--- src/rtl/pwr_seq_ctrl.sv ---
// pwr_seq_ctrl: power-mode sequencer for one switchable domain (clock gate, isolation, retention, power switch)
// Ports:
//   clk, reset                 clock and asynchronous active-high reset
//   cfg_step_dly, cfg_tmo      per-step dwell and power-good timeout, both in cycles minus 1, captured at acceptance
//   mode_req, mode, mode_ack   four-phase mode request (mode 1 = on, 0 = off) and its acknowledge
//   pwr_good                   power-switch status
//   busy, err, pwr_state       sequencing status, sticky timeout flag, coarse state (00 ON, 01 moving, 10 OFF, 11 ERR)
//   clk_en, iso_en, ret_save, ret_restore, sw_disable   domain control outputs
module pwr_seq_ctrl #(
    parameter int DLY_W = 4,
    parameter int TMO_W = 8
) (
    input  logic             clk,
    input  logic             reset,
    input  logic [DLY_W-1:0] cfg_step_dly,
    input  logic [TMO_W-1:0] cfg_tmo,
    input  logic             mode_req,
    input  logic             mode,
    input  logic             pwr_good,
    output logic             mode_ack,
    output logic             busy,
    output logic             err,
    output logic [1:0]       pwr_state,
    output logic             clk_en,
    output logic             iso_en,
    output logic             ret_save,
    output logic             ret_restore,
    output logic             sw_disable
);
    typedef enum logic [3:0] {
        S_ON, S_CLK_OFF, S_ISO_ON, S_SAVE, S_WAIT_OFF,
        S_OFF, S_WAIT_ON, S_RESTORE, S_ISO_REL, S_ERR
    } state_t;

    state_t           state, state_nx;
    logic [DLY_W-1:0] dly_q, dcnt, dcnt_nx;
    logic [TMO_W-1:0] tmo_q, tcnt, tcnt_nx;
    logic             pend, idle, idle_nx, accept;
    logic             clk_en_nx, iso_en_nx, ret_save_nx, ret_restore_nx, sw_disable_nx;
    logic [1:0]       pwr_state_nx;

    // pend marks a request that has been taken and whose mode_req has not yet
    // been seen low; it both blocks re-acceptance and qualifies the final ack.
    assign idle   = state inside {S_ON, S_OFF, S_ERR};
    assign accept = idle && mode_req && !mode_ack && !pend;

    always_comb begin
        state_nx = state;
        dcnt_nx  = (dcnt != '0) ? dcnt - DLY_W'(1) : dcnt;
        tcnt_nx  = (tcnt != '0) ? tcnt - TMO_W'(1) : tcnt;
        case (state)
            S_ON:       state_nx = (accept && !mode) ? S_CLK_OFF : S_ON;
            S_OFF:      state_nx = (accept && mode) ? S_WAIT_ON : S_OFF;
            S_ERR:      state_nx = (accept && mode) ? S_WAIT_ON : S_ERR;
            S_CLK_OFF:  state_nx = (dcnt == '0) ? S_ISO_ON : S_CLK_OFF;
            S_ISO_ON:   state_nx = (dcnt == '0) ? S_SAVE : S_ISO_ON;
            S_SAVE:     state_nx = (dcnt == '0) ? S_WAIT_OFF : S_SAVE;
            S_WAIT_OFF: state_nx = !pwr_good ? S_OFF : (tcnt == '0) ? S_ERR : S_WAIT_OFF;
            S_WAIT_ON:  state_nx = pwr_good ? S_RESTORE : (tcnt == '0) ? S_ERR : S_WAIT_ON;
            S_RESTORE:  state_nx = (dcnt == '0) ? S_ISO_REL : S_RESTORE;
            S_ISO_REL:  state_nx = (dcnt == '0) ? S_ON : S_ISO_REL;
            default:    state_nx = S_ON;
        endcase
        // Both counters reload on every state change; on the accepting edge the
        // captured copies are not yet valid, so the live config is used.
        if (state_nx != state) begin
            dcnt_nx = accept ? cfg_step_dly : dly_q;
            tcnt_nx = accept ? cfg_tmo : tmo_q;
        end
    end

    // Outputs are decoded from the next state and registered, so each output
    // flop changes together with the state it belongs to.
    always_comb begin
        idle_nx        = state_nx inside {S_ON, S_OFF, S_ERR};
        clk_en_nx      = state_nx == S_ON;
        iso_en_nx      = state_nx inside {S_ISO_ON, S_SAVE, S_WAIT_OFF, S_OFF, S_ERR, S_WAIT_ON, S_RESTORE};
        ret_save_nx    = state_nx == S_SAVE;
        ret_restore_nx = state_nx == S_RESTORE;
        sw_disable_nx  = state_nx inside {S_WAIT_OFF, S_OFF, S_ERR};
        pwr_state_nx   = (state_nx == S_ON)  ? 2'b00 :
                         (state_nx == S_OFF) ? 2'b10 :
                         (state_nx == S_ERR) ? 2'b11 : 2'b01;
    end

    always_ff @(posedge clk or posedge reset) begin
        if (reset) begin
            state       <= S_ON;
            dcnt        <= '0;
            tcnt        <= '0;
            dly_q       <= '0;
            tmo_q       <= '0;
            pend        <= 1'b0;
            mode_ack    <= 1'b0;
            err         <= 1'b0;
            busy        <= 1'b0;
            pwr_state   <= 2'b00;
            clk_en      <= 1'b1;
            iso_en      <= 1'b0;
            ret_save    <= 1'b0;
            ret_restore <= 1'b0;
            sw_disable  <= 1'b0;
        end else begin
            state       <= state_nx;
            dcnt        <= dcnt_nx;
            tcnt        <= tcnt_nx;
            if (accept) begin
                dly_q <= cfg_step_dly;
                tmo_q <= cfg_tmo;
            end
            pend        <= mode_req && (pend || accept);
            // Ack for a no-op acceptance, or at the end of a sequence whose
            // request was held throughout; held until mode_req is seen low.
            mode_ack    <= mode_req && (mode_ack || (accept && state_nx == state) || (pend && !idle && idle_nx));
            err         <= state_nx == S_ERR;
            busy        <= !idle_nx;
            pwr_state   <= pwr_state_nx;
            clk_en      <= clk_en_nx;
            iso_en      <= iso_en_nx;
            ret_save    <= ret_save_nx;
            ret_restore <= ret_restore_nx;
            sw_disable  <= sw_disable_nx;
        end
    end
endmodule

--- config.mk ---
export PLATFORM = ihp-sg13g2
export DESIGN_NAME = pwr_seq_ctrl
export DESIGN_NICKNAME = d
export VERILOG_FILES = /design/src/rtl/pwr_seq_ctrl.sv
export SDC_FILE = /design/constraint.sdc
export NUM_CORES = 1
export LEC_CHECK = 0
export BUFFER_PORTS_ARGS = -buffer_cell sg13g2_buf_2
export CORE_MARGIN = 22
export CORE_UTILIZATION = 53
export CTS_BUF_LIST = sg13g2_buf_8
export CTS_CLUSTER_SIZE = 6
export DETAILED_ROUTE_END_ITERATION = 12
export GPL_ROUTABILITY_DRIVEN = 0
export PLACE_DENSITY_LB_ADDON = 0.08
export RECOVER_POWER = 50
export SETUP_SLACK_MARGIN = 0.3
export SLEW_MARGIN = 20
export SYNTH_ARGS = -nofsm -noshare
export SYNTH_HDL_FRONTEND = slang
export SYNTH_SLANG_ARGS = --single-unit
--- constraint.sdc ---
create_clock -name clk -period 1.5 [get_ports clk]
set_clock_uncertainty 0.15 [all_clocks]
set_input_delay 0.15 -clock clk [delete_from_list [all_inputs] [get_ports clk]]
set_output_delay 0.15 -clock clk [all_outputs]
set_load 0.01 [all_outputs]
==> results.py, run 1 <==
metrics = {
    "floorplan": {
        "rows": 21,
        "core_sq_mm": 0.00659,
        "start_util_pct": 55.9,
        "ios": 27,
        "dieArea_sq_mm": 0.0162,
        "taps": 0,
        "die_x_um": 127,
        "die_h_um": 127,
    },
    "synth": {
        "yosysWarnings": 1,
        "netlist_instances": 195,
        "synth_nets": 212,
        "ys_ff_latch": 39,
        "synth_top_area_share_pct": 51.8,
        "synthTopCellsByCount": "39 x dfrbpq_1, 22 x mux2_1, 13 x nand2_1",
        "synth.most_common_cell": "dfrbpq_1",
        "syn_area_sq_mm": 0.00369,
        "syn_area_per_cell_sq_um": 18.9,
        "synthFlopType": "dfrbpq_1",
        "synth_cell_types": 32,
        "post-synth-top-area-cell": "dfrbpq_1",
        "ys_seq_area_share_pct": 51.8,
        "synthTopCellsByArea": "dfrbpq_1 52%, mux2_1 11%, nor2b_1 2.7%",
    },
    "finish": {
        "utilization_pct": 73.6,
        "drive_above_1_share_pct": 26.8,
        "areaGrowthSynthToFinish_pct": 31.7,
        "finalNetCount": 319,
        "antenna_cells": 0,
        "seq_area_sq_mm": 0.00192,
        "num-fill-cells": 290,
        "multi_input_comb_area_sq_mm": 0.00168,
    },
    "clocking": {
        "cts_hold_buffers": 0,
        "worst_setup_hold_path_clk_slew_ns": 0.03,
        "cts_max_level": 3,
        "numClockSinks": 39,
        "root_buffer": "buf_8",
        "clk_latency_ns": 0.17,
        "cts_buffers": 9,
        "cts-root-to-sink-buffers": 2,
        "tritoncts": "built",
    },
    "power": {
        "p_leak_nw": 146,
        "ir_drop_mv": 11.9,
        "powerDensity_mw_per_mm2": 1160,
        "finalPower_w": 0.00561,
    },
    "worst_setup_path": {
        "critPathTopFamily": "multiplexers",
        "slowest_delay_ns": 0.21,
        "worstSetupStartpointType": "flop",
        "required_ns": 1.40,
        "r2r_cells": 8,
        "end_kind": "flop",
        "cp_num_buf_inv": 1,
        "critical_path.cell_chain": "xor2_1 > nand2_1 > a221oi_1 > nand2b_2 > mux2_2 > nand2_2 > buf_8 > mux2_1",
        "worstReg2RegEnd": "tcnt[4]",
        "critPathMaxFanout": 8,
        "critical_path_class": "flop to flop",
        "slowest_stage": "dfrbpq_2",
        "crit_arrival_ns": 1.44,
        "r2r-start": "state[2]",
        "r2r_slack_ns": -0.03,
    },
    "sta": {
        "hold_viol_final": 0,
        "rsz0062_at_grt": "true",
        "period_minus_slack_ns": 1.53,
        "drv_fanout": 0,
        "tightest_slew_ns": 0.222,
        "setup_viol_count_final": 12,
        "setup_ws_ns": -0.0347,
        "finalMaxSlewViolations": 0,
        "fin_crit_sh_pct": 102,
        "tns_ns": -0.336,
        "slew_headroom_pct": 91.1,
        "clock.fmax_mhz": 652,
    },
    "global_route": {
        "antenna_found_initial": 0,
        "grt_pass1_vias": 1783,
        "grt_first_pass_wirelength_um": 10800,
        "grt-ovfl-total": 0,
        "grtUsageTotal_pct": 6.08,
        "grt_start_max_net_pins": 9,
    },
    "drt": {
        "drt-wirelength-per-cell_um": 22.8,
        "dr_wl_metal3_um": 2670,
        "first_iter_violations": 121,
        "routedLengthmetal2_um": 3910,
        "antenna_left": 0,
        "drt_wl_total_um": 6970,
        "drt-pass1-iter-count": 4,
        "via_count": 1783,
        "vias_per_cell": 5.83,
        "metal4_length_um": 322,
        "route.detailed.drc": 0,
    },
    "hold_path": {
        "hold_depth": 2,
        "min_to": "tmo_q[3]",
        "worstHoldStart": "cfg_tmo[3]",
        "worstHoldPathType": "input port to flop",
    },
    "outcome": {
        "violations": "setup timing",
        "status": "finished with violations",
    },
    "placed_design": {
        "port-buffer-count": 26,
        "dp_hpwl_um": 5350,
    },
    "job": {
        "drv_cap": 0,
    },
}
[final cells by class]
cell class                 count  share of cell area, %
clock buffer                   9                   4.38
clock inverter                 6                  0.673
inverter                       8                  0.935
multi-input combinational    139                   34.7
sequential                    39                   39.6
timing repair buffer         105                   19.7
[kinds of logic after synthesis]
| family | count (synthesis) | share of synthesized area (%) |
|---|---|---|
| AOI/OAI and AO/OA | 29 | 8.32 |
| DFF | 39 | 51.8 |
| and+or+nand+nor | 80 | 20.6 |
| buffers and inverters | 17 | 4.78 |
| xor gates and xnor gates | 5 | 1.97 |
| muxes | 25 | 12.5 |
[worst max-delay path by stage]
| stage | start | end | slack, ns | depth (start not counted) |
|---|---|---|---|---|
| 2_1_floorplan | dcnt[3] | dcnt[0] | -0.006 | 8 |
| 3_3_place_gp | state[0] | tcnt[7] | -0.03 | 8 |
| 3_5_place_dp | mode_req | tcnt[1] | -0.12 | 9 |
| 4_1_cts | state[3] | tcnt[4] | -0.03 | 8 |
| 5_1_grt | dcnt[2] | mode_ack | -0.1 | 8 |
| 6_report | state[2] | tcnt[4] | -0.03 | 8 |
[power breakdown]
part | internal, W | total [W] | switching (W)
Combinational | 0.00148 | 0.00259 | 0.00111
Sequential | 0.00214 | 0.00229 | 0.000150
Clock | 0.000452 | 0.000726 | 0.000274
[registers in the layout, summed over array words and instances (netlist names)]
register / count
err: 1
busy: 1
pwr_state: 2
ret_save: 1
clk_en: 1
state: 4
ret_restore: 1
dcnt: 4
iso_en: 1
tmo_q: 8
dly_q: 4
mode_ack: 1
sw_disable: 1
tcnt: 8
pend: 1
[worst reg2reg max path: stages (launching register included)]
cell and delay, ns:
dfrbpq_2 0.21, xor2_1 0.13, nand2_1 0.08, a221oi_1 0.19, nand2b_2 0.15, mux2_2 0.19, nand2_2 0.06, buf_8 0.10
mux2_1 0.16
[cells in the final DEF (no fill, tap or decap), types with 3 or more instances in the layout]
master	count
nand2_2	8
and2_1	9
buf_2	27
mux2_1	22
nand3b_1	4
buf_1	68
mux2_2	3
nor4_2	3
dfrbpq_2	7
nor2_1	8
a22oi_1	5
dfrbpq_1	32
or3_1	3
nor2_2	3
nor2b_1	9
nand2_1	9
inv_1	13
xor2_1	3
a21oi_1	10
o21ai_1	7
buf_8	17
nor3_2	3
a221oi_1	4
nor3_1	6
[metal layers]
metal	share of wire, %	global-route usage, %
Metal2	56	16.9
Metal3	38	8.28
Metal4	4.6	0.118
Metal5	0.82	0.157
[per-stage QoR]
stage	cell area (sq um)	hold slack, ns	worst slack (ns)	cells
final	4850	0.0403	-0.0347	306
after detailed placement	4310	0.164	-0.118	269
after CTS	4740	0.0337	-0.0317	298
after global placement	4310	0.155	-0.0349	269
after global routing	4850	0.0373	-0.0987	306
after floorplan	3750	0.116	-0.00648	195
[repair_timing]
item,CTS,global route
pin swaps,16,9
gates cloned,0,0
setup endpoints to repair,37,37
setup buffers,14,8
gates resized for setup,20,13
(Power assumes the default switching activity.)
==> run 2: changes to the inputs <==
--- a/config.mk
+++ b/config.mk
@@ -6,7 +6,6 @@
 export NUM_CORES = 1
 export LEC_CHECK = 0
 export BUFFER_PORTS_ARGS = -buffer_cell sg13g2_buf_2
-export CORE_MARGIN = 22
 export CORE_UTILIZATION = 53
 export CTS_BUF_LIST = sg13g2_buf_8
 export CTS_CLUSTER_SIZE = 6
==> run 2 against run 1 <==
Compared with the run above:
- the flow still finishes with violations (setup timing)
- critical path depth up 1
- via count up 0.79%
- wire length up 0.95%
- die area down 14%
- highest routed layer unchanged
==> results.py, run 2 (same netlist as run 1, synthesis figures left out) <==
metrics = {
    "outcome": {
        "status": "finished with violations",
        "violations": "setup timing",
    },
    "finish": {
        "largestRegisters": "tcnt (8), tmo_q (8)",
        "final_cell_mix": "74 x buf_1, 35 x dfrbpq_1, 31 x buf_2",
        "finalNetCount": 326,
        "final_common_cell": "buf_1",
        "antenna_cells": 0,
        "areaGrowthSynthToFinish_pct": 32.5,
        "drive_above_1_share_pct": 25.8,
        "num-fill-cells": 308,
    },
    "worst_setup_path": {
        "critical_path_class": "flop to flop",
        "cp_num_buf_inv": 3,
        "critPathTopFamily": "simple AND/OR/NAND/NOR gates",
        "slowest_delay_ns": 0.20,
        "worstReg2RegEnd": "pwr_state[0]",
        "end_kind": "flop",
        "critical_path.cell_chain": "nor4_2 > buf_8 > nand2_2 > a22oi_1 > nand4_1 > buf_1 > buf_2 > nor2_2 > o21ai_1",
        "required_ns": 1.40,
        "r2r_slack_ns": -0.03,
        "critPathMaxFanout": 8,
        "worstSetupStartpointType": "flop",
        "slowest_stage": "nand4_1",
        "r2r-start": "dcnt[1]",
        "crit_arrival_ns": 1.43,
        "r2r_cells": 9,
    },
    "sta": {
        "tightest_slew_ns": 0.229,
        "clock.fmax_mhz": 653,
        "tns_ns": -0.300,
        "drv_fanout": 0,
        "rsz0062_at_grt": "true",
        "period_minus_slack_ns": 1.53,
        "fin_crit_sh_pct": 102,
        "fin_hold_ws_ns": 0.0403,
        "hold_viol_final": 0,
        "setup_viol_count_final": 16,
        "slew_headroom_pct": 90.9,
        "setup_ws_ns": -0.0322,
        "finalMaxSlewViolations": 0,
    },
    "clocking": {
        "root_buffer": "buf_8",
        "cts_max_level": 3,
        "worst_setup_hold_path_clk_slew_ns": 0.03,
        "cts_buffers": 9,
        "cts-root-to-sink-buffers": 2,
        "tritoncts": "built",
        "clk_latency_ns": 0.17,
        "numClockSinks": 39,
    },
    "drt": {
        "drt_wl_total_um": 7030,
        "first_iter_violations": 125,
        "via_count": 1797,
        "drt-wirelength-per-cell_um": 22.4,
        "dr_wl_metal3_um": 2520,
        "routedLengthmetal2_um": 4180,
        "drt-pass1-iter-count": 4,
        "route.detailed.drc": 0,
        "antenna_left": 0,
        "vias_per_cell": 5.72,
        "metal4_length_um": 311,
    },
    "hold_path": {
        "worstHoldStart": "cfg_tmo[6]",
        "hold_depth": 2,
        "min_to": "tmo_q[6]",
        "worstHoldPathType": "input port to flop",
    },
    "floorplan": {
        "taps": 0,
        "dieArea_sq_mm": 0.0140,
        "die_x_um": 118,
        "ios": 27,
        "die_h_um": 118,
        "core_sq_mm": 0.00659,
        "rows": 21,
        "start_util_pct": 55.9,
    },
    "power": {
        "p_sw_w": 0.00158,
        "pwr-share-seq_pct": 40.2,
        "p_leak_nw": 141,
        "ir_drop_mv": 8.50,
        "clock_power_share_pct": 13.0,
        "powerDensity_mw_per_mm2": 1160,
        "p_comb_share_pct": 46.9,
        "switching_share_pct": 27.9,
        "p_int_w": 0.00409,
    },
    "global_route": {
        "grt_start_max_net_pins": 9,
        "grt_first_pass_wirelength_um": 11300,
        "grt_pass1_vias": 1851,
        "grt-ovfl-total": 0,
        "antenna_found_initial": 0,
        "grtUsageTotal_pct": 7.37,
    },
    "job": {
        "drv_cap": 0,
    },
    "placed_design": {
        "port-buffer-count": 26,
        "dp_hpwl_um": 5280,
    },
}
[run 2: how the worst max path moves through the flow]
| stage | startpoint | cells after the start | endpoint | slack (ns) |
|---|---|---|---|---|
| 2_1_floorplan | dcnt[3] | 8 | dcnt[0] | -0.006 |
| 3_3_place_gp | state[2] | 8 | dcnt[1] | -0.04 |
| 3_5_place_dp | state[2] | 8 | dcnt[3] | -0.05 |
| 4_1_cts | tcnt[3] | 7 | mode_ack | -0.03 |
| 5_1_grt | tcnt[1] | 7 | mode_ack | -0.16 |
| 6_report | dcnt[1] | 9 | pwr_state[0] | -0.03 |
[run 2: worst register-to-register path, delay by kind of cell, from the launching register on]
| kind | cells | stage delay [ns] |
|---|---|---|
| AOI/OAI and AO/OA | 2 | 0.22 |
| DFF | 1 | 0.18 |
| buffers and inverters | 3 | 0.32 |
| and+or+nand+nor | 4 | 0.55 |
[run 2: metrics by stage]
stage               utilization, %  cell area [sq um]  worst slack (ns)  cells  power (W)
floorplan                        -               3750          -0.00648    195    0.00391
detailed placement            66.0               4350           -0.0472    277    0.00460
global placement              66.0               4350           -0.0433    277    0.00451
finish                        74.1               4880           -0.0322    314    0.00567
global route                  74.1               4880            -0.163    314    0.00602
CTS                           73.1               4820           -0.0274    308    0.00558
[run 2: layer usage]
layer | share of wire (%) | GRT usage [%] | vias up
Metal4 | 4.4 | 0 | 2
Metal1 | - | - | 948
Metal5 | 0.33 | 0 | -
Metal2 | 59 | 21.4 | 787
Metal3 | 36 | 9.60 | 60
[run 2: timing repair]
item | CTS | global route
cloned | 0 | 0
hold buffers | 0 | 0
pin swaps | 20 | 7
endpoints found under the setup margin | 37 | 38
setup buffers | 15 | 6
gates resized for setup | 21 | 13
[run 2: power by group through the flow]
stage / Sequential (W) / Combinational (W) / Clock [W]
2_1_floorplan: 0.00229 / 0.00162 / 0
3_3_place_gp: 0.00226 / 0.00225 / 0
3_5_place_dp: 0.00227 / 0.00233 / 0
4_1_cts: 0.00228 / 0.00255 / 0.000749
5_1_grt: 0.00231 / 0.00291 / 0.000799
6_report: 0.00228 / 0.00266 / 0.000735
[run 2: final cells by class]
cell class / count / area (sq um) / area share (%)
clock inverters: 7 / 38.1 / 0.780
inverters: 8 / 47.2 / 0.966
clock buffers: 9 / 212 / 4.35
flip-flops and latches: 39 / 1920 / 39.3
repair buffers: 112 / 983 / 20.1
multi-input cells: 139 / 1690 / 34.5
==> run 3: changes to the inputs <==
--- a/config.mk
+++ b/config.mk
@@ -5,9 +5,10 @@
 export SDC_FILE = /design/constraint.sdc
 export NUM_CORES = 1
 export LEC_CHECK = 0
+export ABC_CLOCK_PERIOD_IN_PS = 1500
 export BUFFER_PORTS_ARGS = -buffer_cell sg13g2_buf_2
-export CORE_UTILIZATION = 53
-export CTS_BUF_LIST = sg13g2_buf_8
+export CORE_UTILIZATION = 52
+export CTS_BUF_LIST = sg13g2_buf_16
 export CTS_CLUSTER_SIZE = 6
 export DETAILED_ROUTE_END_ITERATION = 12
 export GPL_ROUTABILITY_DRIVEN = 0
==> run 3 against run 2 <==
Compared with the run above:
- the flow still finishes with violations (setup timing)
- hold slack better by 0.0056 ns
- register-to-register slack hardly changed
- clock power increased by 67%
- first-iteration DRC count increased by 25%
- global-route usage is 0.084 points higher
- core utilization rose by 4.0 points
- sequential cell count unchanged
- wire length increased by 4.3%
- count of clock-buffer cells in the layout stayed put
- critical path depth is 1 higher
- critical path type unchanged
- critical endpoint is now pwr_state[1]
==> results.py, run 3 (same netlist as run 1, synthesis figures left out) <==
metrics = {
    "worst_setup_path": {
        "crit_arrival_ns": 1.43,
        "required_ns": 1.39,
        "critical_path.cell_chain": "nor4_2 > buf_2 > buf_1 > and3_1 > a22oi_1 > nand4_1 > buf_1 > buf_2 > buf_1 > and3_1",
        "critPathMaxFanout": 6,
        "crit_start": "dcnt[1]",
        "end_kind": "flop",
        "r2r_cells": 10,
        "crit_path_end": "pwr_state[1]",
        "crit_top_cell": "buf_1",
        "critPathTopFamily": "simple AND/OR/NAND/NOR gates",
        "slowest_stage": "dfrbpq_2",
        "r2r-start": "dcnt[1]",
        "slowest_delay_ns": 0.18,
        "r2r_slack_ns": -0.04,
        "crit_cells": 10,
        "cp_num_buf_inv": 5,
        "worstSetupStartpointType": "flop",
        "worstReg2RegEnd": "pwr_state[1]",
        "critical_path_class": "flop to flop",
    },
    "finish": {
        "final_common_cell": "buf_1",
        "antenna_cells": 0,
        "drive_above_1_share_pct": 27.5,
        "num-fill-cells": 270,
        "final_cell_mix": "75 x buf_1, 34 x dfrbpq_1, 28 x buf_2",
        "areaGrowthSynthToFinish_pct": 40.6,
        "utilization_pct": 78.1,
        "largestRegisters": "tcnt (8), tmo_q (8)",
        "finalNetCount": 329,
        "finalNonFillerCells": 316,
    },
    "drt": {
        "first_iter_violations": 156,
        "dr_wl_metal3_um": 2730,
        "drt-pass1-iter-count": 4,
        "metal4_length_um": 249,
        "drt_wl_total_um": 7330,
        "vias_per_cell": 5.70,
        "route.detailed.drc": 0,
        "routedLengthmetal2_um": 4350,
        "drt-wirelength-per-cell_um": 23.2,
        "antenna_left": 0,
        "via_count": 1800,
    },
    "outcome": {
        "status": "finished with violations",
        "violations": "setup timing",
    },
    "power": {
        "ir_drop_mv": 18.7,
        "finalPower_w": 0.00632,
        "p_leak_nw": 137,
        "powerDensity_mw_per_mm2": 1220,
    },
    "clocking": {
        "root_buffer": "buf_16",
        "cts_buffers": 9,
        "worst_setup_hold_path_clk_slew_ns": 0.02,
        "numClockSinks": 39,
        "clk_latency_ns": 0.16,
        "cts_max_level": 3,
        "cts-root-to-sink-buffers": 2,
        "tritoncts": "built",
    },
    "placed_design": {
        "dp_hpwl_um": 5290,
        "port-buffer-count": 26,
        "dp_slack_ns": -0.0491,
        "place_inst": 277,
    },
    "hold_path": {
        "worstHoldPathType": "input port to flop",
        "hold_depth": 2,
    },
    "sta": {
        "tightest_slew_ns": 0.235,
        "slew_headroom_pct": 90.6,
        "setup_viol_count_final": 16,
        "drv_fanout": 0,
        "fin_crit_sh_pct": 103,
        "period_minus_slack_ns": 1.54,
        "clock.fmax_mhz": 650,
        "hold_viol_final": 0,
        "finalMaxSlewViolations": 0,
        "rsz0062_at_grt": "true",
        "setup_ws_ns": -0.0392,
    },
    "global_route": {
        "grt-ovfl-total": 0,
        "antenna_found_initial": 0,
        "grtUsagemetal2_pct": 21.5,
        "grtUsageTotal_pct": 7.46,
        "grt_first_pass_wirelength_um": 11600,
        "grt_pass1_vias": 1846,
        "busiest_layer": "Metal2",
        "grt_start_max_net_pins": 9,
        "grtUsagemetal4_pct": 0,
        "metal3_usage_pct": 9.78,
    },
    "floorplan": {
        "die_x_um": 119,
        "dieArea_sq_mm": 0.0142,
        "die_h_um": 119,
        "core_sq_mm": 0.00663,
        "rows": 21,
        "start_util_pct": 55.6,
        "taps": 0,
        "ios": 27,
    },
    "job": {
        "drv_cap": 0,
    },
}
run 3: power breakdown:
group          total [W]  internal (W)  switching (W)
registers        0.00228       0.00214       0.000136
logic            0.00282       0.00160        0.00122
clock network    0.00123      0.000882       0.000344
run 3: worst min-delay path by stage:
stage	start	end	slack, ns
4_1_cts	cfg_tmo[5]	tmo_q[5]	0.04
2_1_floorplan	mode_req	mode_ack	0.12
5_1_grt	cfg_tmo[0]	tmo_q[0]	0.03
6_report	cfg_tmo[0]	tmo_q[0]	0.05
3_3_place_gp	pend	mode_ack	0.15
3_5_place_dp	tmo_q[5]	tmo_q[5]	0.16
run 3: layer usage:
layer	vias up	part of all wire, %
Metal5	-	0
Metal4	0	3.4
Metal3	53	37
Metal2	795	59
Metal1	952	-
run 3: what timing repair did:
action / 4_1_cts / 5_1_grt
gates resized for setup: 33 / 11
setup buffers: 16 / 8
pin swaps: 21 / 9
hold buffers: 0 / 0
setup endpoints to repair: 36 / 37
run 3: layout make-up:
cell class	count	area, sq um	area share, %
Sequential cell	39	1920	37.1
Multi-Input combinational cell	139	1700	32.8
Timing Repair Buffer	115	1070	20.7
Clock buffer	9	408	7.88
Inverter	8	49.0	0.946
Clock inverter	6	32.7	0.630
run 3: metrics by stage:
step,TNS [ns],hold slack (ns),cell area (sq um)
2_1_floorplan,-0.0635,0.116,3750
3_3_place_gp,-0.328,0.154,4370
3_5_place_dp,-0.549,0.163,4370
4_1_cts,-0.00355,0.0386,5090
5_1_grt,-1.86,0.0299,5180
6_report,-0.304,0.0460,5180
